===== src/rtl/playback_sequencer.sv =====
// Plays back a stored colour sequence on one-hot LEDs, paced by an external
// flash timer tick, with a fixed number of dark ticks between colours.
module playback_sequencer #(
  parameter int unsigned MAX_LEN   = 33,
  parameter int unsigned GAP_TICKS = 1
) (
  input  logic       clk,
  input  logic       reset,
  input  logic       start,
  input  logic       abort,
  input  logic [5:0] round_len,
  input  logic       tick,
  input  logic [1:0] colour_i,
  output logic [5:0] rd_addr,
  output logic [2:0] speed_o,
  output logic       load_speed,
  output logic [3:0] led_o,
  output logic       busy,
  output logic       done
);

  typedef enum logic [2:0] {
    S_IDLE,
    S_LOAD,
    S_ON,
    S_GAP,
    S_DONE
  } state_t;

  localparam logic [5:0] MAX_LEN_C = 6'(MAX_LEN);
  localparam logic [1:0] GAP_C     = 2'(GAP_TICKS);

  state_t     state_q, state_d;
  logic [5:0] len_q, len_d;
  logic [5:0] addr_q, addr_d;
  logic [2:0] speed_q, speed_d;
  logic [1:0] gap_q, gap_d;
  logic       load_q, load_d;
  logic       done_q, done_d;
  logic [3:0] led_q, led_d;
  logic [5:0] len_clamp;
  logic       last_colour;

  function automatic logic [2:0] speed_of(input logic [5:0] n);
    logic [2:0] s;
    if (n <= 6'd4)       s = 3'd0;
    else if (n <= 6'd8)  s = 3'd1;
    else if (n <= 6'd16) s = 3'd2;
    else if (n <= 6'd24) s = 3'd3;
    else                 s = 3'd4;
    return s;
  endfunction

  always_comb begin
    len_clamp   = (round_len > MAX_LEN_C) ? MAX_LEN_C : round_len;
    last_colour = (addr_q == (len_q - 6'd1));
  end

  always_comb begin
    state_d = state_q;
    len_d   = len_q;
    addr_d  = addr_q;
    speed_d = speed_q;
    gap_d   = gap_q;
    led_d   = '0;

    unique case (state_q)
      S_IDLE: begin
        if (start) begin
          state_d = S_LOAD;
          len_d   = len_clamp;
          speed_d = speed_of(len_clamp);
          addr_d  = '0;
          gap_d   = '0;
        end
      end
      S_LOAD: begin
        addr_d  = '0;
        gap_d   = '0;
        state_d = (len_q == '0) ? S_DONE : S_ON;
      end
      S_ON: begin
        // LED follows the colour one cycle after entering ON, and goes
        // dark on the same edge that leaves ON.
        if (tick) state_d = S_GAP;
        else      led_d   = 4'b0001 << colour_i;
      end
      S_GAP: begin
        if (tick) begin
          if (gap_q == (GAP_C - 2'd1)) begin
            gap_d = '0;
            if (last_colour) begin
              state_d = S_DONE;
            end else begin
              addr_d  = addr_q + 6'd1;
              state_d = S_ON;
            end
          end else begin
            gap_d = gap_q + 2'd1;
          end
        end
      end
      S_DONE:  state_d = S_IDLE;
      default: state_d = S_IDLE;
    endcase

    if (abort && (state_q != S_IDLE)) begin
      state_d = S_IDLE;
      gap_d   = '0;
      led_d   = '0;
    end

    load_d = (state_d == S_LOAD);
    done_d = (state_d == S_DONE);
  end

  always_ff @(posedge clk) begin
    if (reset) begin
      state_q <= S_IDLE;
      len_q   <= '0;
      addr_q  <= '0;
      speed_q <= '0;
      gap_q   <= '0;
      load_q  <= 1'b0;
      done_q  <= 1'b0;
      led_q   <= '0;
    end else begin
      state_q <= state_d;
      len_q   <= len_d;
      addr_q  <= addr_d;
      speed_q <= speed_d;
      gap_q   <= gap_d;
      load_q  <= load_d;
      done_q  <= done_d;
      led_q   <= led_d;
    end
  end

  always_comb begin
    rd_addr    = addr_q;
    speed_o    = speed_q;
    load_speed = load_q;
    led_o      = led_q;
    done       = done_q;
    busy       = (state_q != S_IDLE);
  end

endmodule

===== config.mk =====
export PLATFORM = asap7
export DESIGN_NAME = playback_sequencer
export DESIGN_NICKNAME = d
export VERILOG_FILES = /design/src/rtl/playback_sequencer.sv
export SDC_FILE = /design/constraint.sdc
export NUM_CORES = 1
export LEC_CHECK = 0
export ABC_AREA = 1
export BUFFER_PORTS_ARGS = -buffer_cell BUFx2_ASAP7_75t_R
export CORE_ASPECT_RATIO = 1.25
export CORE_MARGIN = 2.5
export CORE_UTILIZATION = 35
export CORNER = TC
export CTS_CLUSTER_DIAMETER = 8
export DETAILED_ROUTE_END_ITERATION = 6
export GPL_TIMING_DRIVEN = 0
export SETUP_SLACK_MARGIN = 50.0
export SLEW_MARGIN = 5
export SYNTH_ARGS = -nofsm -noshare
export SYNTH_HDL_FRONTEND = slang
export SYNTH_SLANG_ARGS = --single-unit

===== constraint.sdc =====
# times in ps, capacitances in fF
create_clock -name clk -period 290 [get_ports clk]
set_input_delay 14.5 -clock clk [delete_from_list [all_inputs] [get_ports clk]]
set_output_delay 14.5 -clock clk [all_outputs]
set_load 1 [all_outputs]

After elaboration in Yosys (flattened, before gate mapping)
Cells that the tools add are included.

word-level totals
  register bits after elaboration = 26
  input bits = 13
  output and inout port bits = 16

operators by class
  add/sub/neg operators = 3
  magnitude comparators = 5
  equality and inequality tests = 10
  shift operators = 1
  mux-type cells = 22
  bitwise operators = 1
  reduce and logical (&&, ||, !) cells = 11

operators by type and width
  cell                   number
  $mux W3                11
  $mux W6                5
  $pmux W6 S3            1
  $le A6 B5 Y1 const B   2
  $pmux W3 S4            1
  $ne A2 B2 Y1 const B   4
  $add A6 B1 Y6 const B  1
  $eq A3 B1 Y1 const B   2
  $eq A3 B2 Y1 const B   2
  $eq A6 B6 Y1           1
  $gt A6 B6 Y1 const B   1
  $le A6 B3 Y1 const B   1
  $le A6 B4 Y1 const B   1
  $logic_not A6 Y1       1
  $mux W2                3
  $pmux W2 S3            1
  $reduce_bool A3 Y1     2
  $sub A6 B1 Y6 const B  1
  $reduce_and A5 Y1      1
  $reduce_or A4 Y1       1
  $shl A1 B2 Y4 const A  1
  $eq A3 B3 Y1 const B   1
  $logic_not A3 Y1       1
  $reduce_and A3 Y1      1
  other kinds (6)        6

Longest topological paths before layout
Gate-level depths: netlist of the first run.

  word-level depth = 8
  mapped depth = 11
  gate-level depth less buffers = 11

Least setup slack after synthesis of the first run
Ideal clock, no wire load.

  path kind = register to register
  start = reg len_q[1]
  end = reg addr_q[1] (netlist: rd_addr[1])
  arrival = 286.4 ps
  data required time = 269.6 ps
  slack = -16.8 ps
  stages on the path, launching flop included = 12
  buffers on the path = 0
  path through = DFFHQNx1 NAND3x2 NOR3x2 NAND2x2 INVx2 OAI21x1 NAND2x1 INVx2 AOI21x1 OAI21x1 NOR2x1 NOR2x2

on the way
  cells in the longest elaborated chain, start to end = 4

RTL lines
  what                         RTL line  text
  start, declared              34        logic [5:0] len_q, len_d;
  start signal, assigned       129       len_q <= len_d;
  $sub A6 B1 Y6                56        last_colour = (addr_q == (len_q - 6'd1));
  $eq A6 B6 Y1                 56
  $ne A2 B2 Y1 (no line)       n/a
  $reduce_and A5 Y1 (no line)  n/a
  end signal, assigned         130       addr_q <= addr_d;
  end, declared                35        logic [5:0] addr_q, addr_d;

Every way passes these cells.
A chain may end at the register's enable or synchronous reset.

Worst setup path after layout of the first run
  start = reg len_q[1]
  end = reg addr_q[2] (netlist: rd_addr[2])

The elaborated chain is that of the path after synthesis.

==> flow_metrics.env, run 1 <==
export IMPL_outcome="complete, but fails checks"
export IMPL_violations="negative setup slack"
export IMPL_min_period_ps=315
export IMPL_routed_wl_um=454
export IMPL_clockBufferDepth=2
export IMPL_ios=29
export IMPL_worst_pin_slew_ps=78.0
export IMPL_rsz0062_at_grt="true"
export IMPL_path_delay_family="simple AND/OR/NAND/NOR gates"
export IMPL_post_route_period_util_pct=109
export IMPL_critPathKind="reg -> reg"
export IMPL_startpoint_type="flop"
export IMPL_slowest_delay_ps=79
export IMPL_cp_common_cell="OAI21x1"
export IMPL_io_buffers=28
export IMPL_rows=33
export IMPL_routed_wl_m4_um=19
export IMPL_critPathBufInv=1
export IMPL_critPathSlowestCell="DFFHQNx2"
export IMPL_cts_root_buffer="BUFx2"
export IMPL_cp_required_ps=330
export IMPL_via_count=1800
export IMPL_syn2layout_area_growth_pct=32.9
export IMPL_die_area_sq_um=175
export IMPL_m2_length_um=185
export IMPL_power_leakage_nw=27.3
export IMPL_drc=0
export IMPL_final_cell_mix="BUFx2 (55), INVx1 (37), DFFHQNx1 (24)"
export IMPL_drtAntennaViolNets=0
export IMPL_hold_viol=0
export IMPL_critPathMaxFanout=5
export IMPL_drt_initial_drc_count=37
export IMPL_cts_tree="built"
export IMPL_fin_ws_ps=-25.4
export IMPL_final_util_pct=48.5
export IMPL_drv_cap=0
export IMPL_vias_per_cell=5.34
export IMPL_synth_top_cell_area_share_pct=30.8
export IMPL_slew_headroom_pct=75.6
export IMPL_gp_congestion=0.496
export IMPL_clk_latency_ps=52
export IMPL_drive_gt1_share_pct=41.3
export IMPL_yosysSeqAreaShare_pct=30.8
export IMPL_m3WireLength_um=225
export IMPL_synth_cells=205
export IMPL_syn_nets=218
export IMPL_synth_seq_cells=25
export IMPL_dieHeight_um=14.2
export IMPL_dp_final_hpwl_um=365
export IMPL_core_area_sq_um=65.0
export IMPL_antenna_cells=0
export IMPL_fmax_ghz=3.17
export IMPL_drt_pass1_iter_count=2
export IMPL_grt_max_degree=16
export IMPL_die_w_um=12.4
export IMPL_grt_pass1_vias=1762
export IMPL_wire_per_inst_um=1.35
export IMPL_clkSinkCount=25
export IMPL_cp_data_arrival_time_ps=356
export IMPL_yosys_warnings=1
export IMPL_finalPower_mw=0.394
export IMPL_power_density_mw_per_mm2=12500
export IMPL_ir_drop_mv=3.39
export IMPL_grt_total_usage_pct=3.21
export IMPL_setup_viol_count_final=6
export IMPL_layout_commonest_cell="BUFx2"
export IMPL_hold_class="in -> reg"
export IMPL_syn_avg_cell_area_sq_um=0.116
export IMPL_synthesis_area_sq_um=23.7
export IMPL_htree_levels=1
export IMPL_fin_skew_ps=5.06
export IMPL_grt_pass1_wl_um=745
export IMPL_endpoint_kind="flop"
export IMPL_yosys_top_cells_area="DFFHQNx1 (31%), INVx1 (7.9%), NOR2x1 (7.8%), OAI21x1 (6.9%), AOI21x1 (5.4%)"
export IMPL_fin_nets=285
export IMPL_grt_ovfl_total=0
export IMPL_cts_clk_slew_worst_paths_ps=47
export IMPL_path_cells="BUFx6f, XOR2x2, NAND2x1, OAI21x1, OAI21x1, NOR2x1, AND2x2, AOI21x1, OAI21x1, NOR2x1, NOR2x2"
export IMPL_drv_slew=0
export IMPL_cts_buffers=3
export IMPL_fillers=364
export IMPL_synthDistinctLibCells=27
export IMPL_start_util_pct=36.5
export IMPL_yosysTopAreaCell="DFFHQNx1"
-- routing by layer --
metal	vias up	share of wire, %	track usage (%)
M5	0	5.1	1.10
M1	790	-	-
M6	0	0	0
M2	941	41	6.53
M4	20	4.2	1.08
M3	49	50	6.76
M7	-	0	0
-- through the flow --
| step | worst slack [ps] | cell area (sq um) | setup TNS [ps] | hold WS [ps] | instances |
|---|---|---|---|---|---|
| global placement | -30.8 | 27.7 | -181 | 36.9 | 299 |
| detailed placement | -30.9 | 27.7 | -181 | 37.4 | 299 |
| global route | -39.5 | 31.5 | -232 | 0.786 | 337 |
| floorplan | -14.4 | 23.8 | -84.8 | 9.21 | 205 |
| finish | -25.4 | 31.5 | -135 | 2.42 | 337 |
| CTS | -26.7 | 31.1 | -150 | 0.622 | 335 |
-- cell usage after synthesis (all sizes together) --
cell / number
AND2: 8
AND3: 12
AND4: 1
AND5: 5
AO21: 14
AO32: 4
AOI21: 11
BUF: 5
DFFHQN: 25
INV: 45
NAND2: 14
NAND3: 4
NOR2: 27
NOR3: 1
OA21: 7
OA211: 4
OAI21: 14
OR2: 1
XOR2: 3
-- cells by family (layout without fill, tap and decap cells) --
group | Yosys count | after routing | synth area share (%)
AOI/OAI and AO/OA | 54 | 54 | 24.4
xor gates and xnor gates | 3 | 3 | 2.15
buffers and inverters | 50 | 116 | 10.4
DFF | 25 | 25 | 30.8
and+or+nand+nor | 73 | 73 | 32.2
-- final cells by class --
type	count	area, sq um	share of cell area (%)
clock buffers	4	0.656	2.08
flip-flops and latches	25	7.30	23.2
plain buffers	5	0.539	1.71
well taps	66	1.92	6.11
repair buffers	62	4.87	15.5
multi-input cells	130	14.0	44.6
inverters	45	2.16	6.86
-- state kept, by name (all words and copies together) (netlist names) --
signal,flops
len_q,6
rd_addr,6
led_o,4
speed_o,3
state_q,3
gap_q,2
load_speed,1
-- report_power, final --
part | switching, mW | internal (mW) | total, mW
clock | 0.0334 | 0.0448 | 0.0783
combinational | 0.100 | 0.0807 | 0.181
sequential | 0.0117 | 0.123 | 0.135
-- worst reg2reg max path, stage delays in order (launching register included) --
cell,delay (ps)
DFFHQNx2,79
BUFx6f,26
XOR2x2,36
NAND2x1,12
OAI21x1,10
OAI21x1,14
NOR2x1,15
AND2x2,26
AOI21x1,12
OAI21x1,32
NOR2x1,29
NOR2x2,13
-- path summary, 6_finish.rpt --
path,endpoint,from,slack (ps),cells past startpoint
worst max-delay path,rd_addr[2],len_q[1],-25,11
worst min-delay path,speed_o[2],reset,2,4
worst max register to register,rd_addr[2],len_q[1],-25,11
worst min register to register,speed_o[2],speed_o[2],64,2
-- timing repair --
item | 4_1_cts | 5_1_grt
setup endpoints to repair | 18 | 16
pin swaps | 11 | 9
setup buffers | 10 | 2
hold buffers | 22 | 0
hold endpoints to repair | 15 | 0
resized for setup | 7 | 8
Note: power is estimated with default switching activity, not from simulation.
==> run 2, diff against run 1 <==
--- a/config.mk
+++ b/config.mk
@@ -5,7 +5,6 @@
 export SDC_FILE = /design/constraint.sdc
 export NUM_CORES = 1
 export LEC_CHECK = 0
-export ABC_AREA = 1
 export BUFFER_PORTS_ARGS = -buffer_cell BUFx2_ASAP7_75t_R
 export CORE_ASPECT_RATIO = 1.25
 export CORE_MARGIN = 2.5
@@ -14,6 +13,7 @@
 export CTS_CLUSTER_DIAMETER = 8
 export DETAILED_ROUTE_END_ITERATION = 6
 export GPL_TIMING_DRIVEN = 0
+export PLACE_DENSITY = 0.69
 export SETUP_SLACK_MARGIN = 50.0
 export SLEW_MARGIN = 5
 export SYNTH_ARGS = -nofsm -noshare
==> flow_metrics.env, run 2 <==
export IMPL_outcome="complete, no violations"
export IMPL_grt_pass1_vias=1564
export IMPL_critPathBufInv=2
export IMPL_gp_congestion=0.502
export IMPL_startpoint_type="flop"
export IMPL_fin_cells=299
export IMPL_die_area_sq_um=165
export IMPL_fmax_ghz=3.57
export IMPL_io_buffers=28
export IMPL_synth_top_cell_area_share_pct=34.1
export IMPL_drt_pass1_iter_count=4
export IMPL_power_density_mw_per_mm2=10300
export IMPL_final_cell_mix="BUFx2 (47), INVx1 (33), DFFHQNx1 (25)"
export IMPL_setup_viol_count_final=0
export IMPL_synth_seq_cells=25
export IMPL_synth_cells=181
export IMPL_htree_levels=1
export IMPL_ir_drop_mv=2.69
export IMPL_start_util_pct=37.0
export IMPL_synthesis_area_sq_um=21.4
export IMPL_async_flop_share_pct=0
export IMPL_clockBufferDepth=2
export IMPL_hold_class="in -> reg"
export IMPL_dp_final_hpwl_um=336
export IMPL_synth_common_cells="INVx1 (35), DFFHQNx1 (25), OA21x2 (21)"
export IMPL_rows=31
export IMPL_synthFlopType="DFFHQNx1"
export IMPL_grt_total_usage_pct=3.16
export IMPL_cp_required_ps=334
export IMPL_fin_ws_ps=10.3
export IMPL_dp_cells=271
export IMPL_slowest_delay_ps=76
export IMPL_fin_skew_ps=5.16
export IMPL_syn_nets=194
export IMPL_grt_ovfl_total=0
export IMPL_dp_slack_ps=-1.61
export IMPL_rr_startpoint="len_q[1]"
export IMPL_drc=0
export IMPL_endpoint_kind="flop"
export IMPL_hold_start="colour_i[0]"
export IMPL_yosysMostFrequentCell="INVx1"
export IMPL_fin_nets=251
export IMPL_grt_pass1_wl_um=707
export IMPL_hold_path_depth=5
export IMPL_hold_viol=0
export IMPL_cp_data_arrival_time_ps=324
export IMPL_cts_root_buffer="BUFx2"
export IMPL_layout_commonest_cell="BUFx2"
export IMPL_critPathSlowestCell="DFFHQNx1"
export IMPL_rsz0062_at_grt="true"
export IMPL_drt_initial_drc_count=9
export IMPL_post_route_period_util_pct=96.5
export IMPL_critPathKind="reg -> reg"
export IMPL_r2r_cells=7
export IMPL_critPathMaxFanout=8
export IMPL_via_count=1666
export IMPL_antenna_cells=0
export IMPL_routed_wl_um=430
export IMPL_wire_per_inst_um=1.44
export IMPL_dieHeight_um=13.7
export IMPL_syn_avg_cell_area_sq_um=0.118
export IMPL_synthDistinctLibCells=28
export IMPL_drtAntennaViolNets=0
export IMPL_cts_tree="built"
export IMPL_startpoint="len_q[1]"
export IMPL_vias_per_cell=5.57
export IMPL_cts_buffers=3
export IMPL_drv_slew=0
export IMPL_syn2layout_area_growth_pct=31.6
export IMPL_yosysTopAreaCell="DFFHQNx1"
export IMPL_cts_clk_slew_worst_paths_ps=46
export IMPL_fin_area_sq_um=28.2
export IMPL_die_w_um=12.0
export IMPL_grt_max_degree=16
export IMPL_worst_pin_slew_ps=74.2
export IMPL_path_cells="AND5x2, XNOR2x2, INVx2, AND4x1, BUFx6f, OA21x2, AO221x1"
export IMPL_slew_headroom_pct=76.8
export IMPL_drv_cap=0
export IMPL_core_area_sq_um=57.9
export IMPL_clk_latency_ps=53
export IMPL_yosysSeqAreaShare_pct=34.1
export IMPL_yosys_top_cells_area="DFFHQNx1 (34%), OA21x2 (10%), INVx1 (7.2%), AND3x1 (6.5%), OR3x1 (5.7%)"
export IMPL_drive_gt1_share_pct=46.8
export IMPL_min_period_ps=280
export IMPL_yosys_warnings=1
export IMPL_placed_area_sq_um=25.3
export IMPL_cp_num_cells=7
export IMPL_power_leakage_nw=26.1
export IMPL_ios=29
export IMPL_path_delay_family="simple AND/OR/NAND/NOR gates"
export IMPL_clkSinkCount=25
## run 2: cell types whose count changed after synthesis, sizes merged, moves of 10 or more
cell / before / now
AOI21: 11 / 0
NAND2: 14 / 4
OA21: 7 / 21
NOR2: 27 / 11
OAI21: 14 / 2
OR3: 0 / 14
## run 2: what timing repair did
action	CTS	global route
hold endpoints to repair	14	0
setup endpoints to repair	15	16
setup buffers	9	0
pin swaps	6	1
hold buffers	15	0
resized for setup	3	4
## run 2: layer usage
metal | wire, um | global-route usage, %
M2 | 162 | 6.04
M3 | 205 | 6.44
M4 | 36 | 1.24
M5 | 24 | 1.66
M6 | 0 | 0
M7 | 0 | 0
## run 2: logic make-up after synthesis
family,synth area share [%]
xor gates and xnor gates,7.57
DFF,34.1
AOI/OAI and AO/OA,19.0
and+or+nand+nor,30.3
buffers and inverters,9.07
## run 2: layout make-up
class | instances | area, sq um
Multi-Input combinational cell | 116 | 12.4
Buffer | 3 | 0.365
Clock buffer | 4 | 0.656
Inverter | 37 | 1.68
Timing Repair Buffer | 52 | 3.92
Sequential cell | 25 | 7.29
Tap cell | 62 | 1.81
Fill cell | 299 | 29.7
## run 2: through the flow
step | hold WS (ps) | power, mW | util (%) | TNS [ps]
after floorplan | 16.4 | 0.188 | - | 0
after global placement | 37.9 | 0.203 | 43.7 | -3.42
after detailed placement | 37.8 | 0.203 | 43.7 | -3.88
after CTS | 0.104 | 0.289 | 48.5 | 0
after global routing | 0.842 | 0.298 | 48.7 | 0
final | 0.502 | 0.289 | 48.7 | 0
## run 2: power breakdown
part | leakage, nW | switching [mW] | total (mW) | internal [mW]
logic | 19.7 | 0.0437 | 0.0952 | 0.0515
clock network | 0.921 | 0.0333 | 0.0781 | 0.0448
registers | 5.53 | 0.00540 | 0.116 | 0.110
total | 26.1 | 0.0823 | 0.289 | 0.207
## run 2: worst min-delay path: cells and delay by family
family	cells	cell delay (ps)
AND/OR/NAND/NOR	1	14
buffers and inverters	4	47
## run 2: path summary, 6_finish.rpt
| path | slack, ps | end |
|---|---|---|
| setup / recovery | 10 | rd_addr[2] |
| hold / removal | 0.5 | led_o[1] |
| setup reg to reg | 10 | rd_addr[2] |
| hold reg to reg | 68 | speed_o[0] |
==> run 3, diff against run 2 <==
--- a/config.mk
+++ b/config.mk
@@ -7,13 +7,12 @@
 export LEC_CHECK = 0
 export BUFFER_PORTS_ARGS = -buffer_cell BUFx2_ASAP7_75t_R
 export CORE_ASPECT_RATIO = 1.25
-export CORE_MARGIN = 2.5
-export CORE_UTILIZATION = 35
+export CORE_UTILIZATION = 30
 export CORNER = TC
 export CTS_CLUSTER_DIAMETER = 8
 export DETAILED_ROUTE_END_ITERATION = 6
 export GPL_TIMING_DRIVEN = 0
-export PLACE_DENSITY = 0.69
+export PLACE_DENSITY = 0.62
 export SETUP_SLACK_MARGIN = 50.0
 export SLEW_MARGIN = 5
 export SYNTH_ARGS = -nofsm -noshare
==> flow_metrics.env, run 3 (synthesized netlist as in run 2, its figures left out) <==
export IMPL_fmax_ghz=3.57
export IMPL_hold_viol=0
export IMPL_final_util_pct=41.5
export IMPL_cp_required_ps=331
export IMPL_io_buffers=28
export IMPL_dp_slack_ps=-2.18
export IMPL_grt_total_usage_pct=4.63
export IMPL_fin_ws_ps=9.75
export IMPL_endpoint_kind="flop"
export IMPL_outcome="complete, no violations"
export IMPL_via_count=1650
export IMPL_ir_drop_mv=1.84
export IMPL_drt_pass1_iter_count=2
export IMPL_drive_gt1_share_pct=47.5
export IMPL_rows=34
export IMPL_core_area_sq_um=68.9
export IMPL_start_util_pct=31.0
export IMPL_ios=29
export IMPL_clk_latency_ps=51
export IMPL_power_density_mw_per_mm2=9550
export IMPL_antenna_cells=0
export IMPL_drc=0
export IMPL_final_cell_mix="BUFx2 (46), INVx1 (34), DFFHQNx1 (25)"
export IMPL_grt_max_degree=15
export IMPL_dp_cells=277
export IMPL_die_w_um=9.55
export IMPL_die_area_sq_um=109
export IMPL_cts_root_buffer="BUFx2"
export IMPL_fillers=343
export IMPL_grt_ovfl_total=0
export IMPL_slew_headroom_pct=76.7
export IMPL_vias_per_cell=5.32
export IMPL_fin_cells=310
export IMPL_clockBufferDepth=2
export IMPL_worst_pin_slew_ps=74.5
export IMPL_cts_tree="built"
export IMPL_cts_buffers=3
export IMPL_rsz0062_at_grt="true"
export IMPL_fin_nets=256
export IMPL_drtAntennaViolNets=0
export IMPL_hold_class="in -> reg"
export IMPL_clkSinkCount=25
export IMPL_power_leakage_nw=26.6
export IMPL_setup_viol_count_final=0
export IMPL_fin_tns_setup_ps=0
export IMPL_critPathKind="reg -> reg"
export IMPL_routed_wl_um=403
export IMPL_finalPower_mw=0.273
export IMPL_grt_pass1_vias=1649
export IMPL_syn2layout_area_growth_pct=33.7
export IMPL_cts_clk_slew_worst_paths_ps=42
export IMPL_drv_cap=0
export IMPL_gp_congestion=0.492
export IMPL_wire_per_inst_um=1.30
export IMPL_drv_slew=0
export IMPL_grt_pass1_wl_um=673
export IMPL_dp_final_hpwl_um=303
export IMPL_layout_commonest_cell="BUFx2"
export IMPL_dieHeight_um=11.4
export IMPL_cp_data_arrival_time_ps=322
export IMPL_fin_skew_ps=5.19
export IMPL_post_route_period_util_pct=96.6
export IMPL_drt_initial_drc_count=15
export IMPL_critPathMaxFanout=8
export IMPL_min_period_ps=280
export IMPL_htree_levels=1
export IMPL_startpoint_type="flop"
==> run 3: layout make-up <==
type	instances	area, sq um	share of cell area (%)
Multi-Input combinational cell	116	12.5	43.7
Sequential cell	25	7.29	25.5
Timing Repair Buffer	57	4.37	15.3
Tap cell	68	1.98	6.94
Inverter	37	1.66	5.81
Clock buffer	4	0.423	1.48
Buffer	3	0.365	1.27
==> run 3: metrics by stage <==
| step | hold WS [ps] | cell area [sq um] |
|---|---|---|
| global placement | 37.9 | 25.5 |
| finish | 2.17 | 28.6 |
| floorplan | 16.4 | 21.4 |
| detailed placement | 38.2 | 25.5 |
| CTS | 0.348 | 28.3 |
| global route | 1.24 | 28.6 |
==> run 3: repair_timing <==
item / 4_1_cts / 5_1_grt
setup buffers: 13 / 2
hold endpoints to repair: 11 / 1
pin swaps: 6 / 3
hold buffers: 13 / 1
setup endpoints to repair: 15 / 15
resized for setup: 6 / 1
==> run 3: final timing paths <==
path / from / depth (start not counted) / slack, ps / end
worst min register to register: speed_o[0] / 2 / 68 / speed_o[0]
worst min-delay path: round_len[4] / 3 / 2 / len_q[4]
worst max-delay path: len_q[1] / 8 / 10 / rd_addr[4]
worst max register to register: len_q[1] / 8 / 10 / rd_addr[4]
==> run 3: layer usage <==
metal  vias up  wire, um  track usage (%)
M1         729         -                -
M2         844       147             9.13
M3          58       209             10.1
M4          19        28             1.26
M5           0        17             1.89
M6           0         0                0
M7           -         0                0
==> run 3: worst max-delay path, stage by stage (launching register included) <==
cell,delay [ps]
DFFHQNx1,66
BUFx3,23
AND4x1,35
XNOR2x1,24
OA21x2,26
AND4x1,32
BUFx6f,23
OR3x1,18
AO32x1,25
==> run 3: power by group <==
| part | switching (mW) | internal [mW] |
|---|---|---|
| logic | 0.0451 | 0.0563 |
| registers | 0.00527 | 0.110 |
| clock network | 0.0310 | 0.0252 |
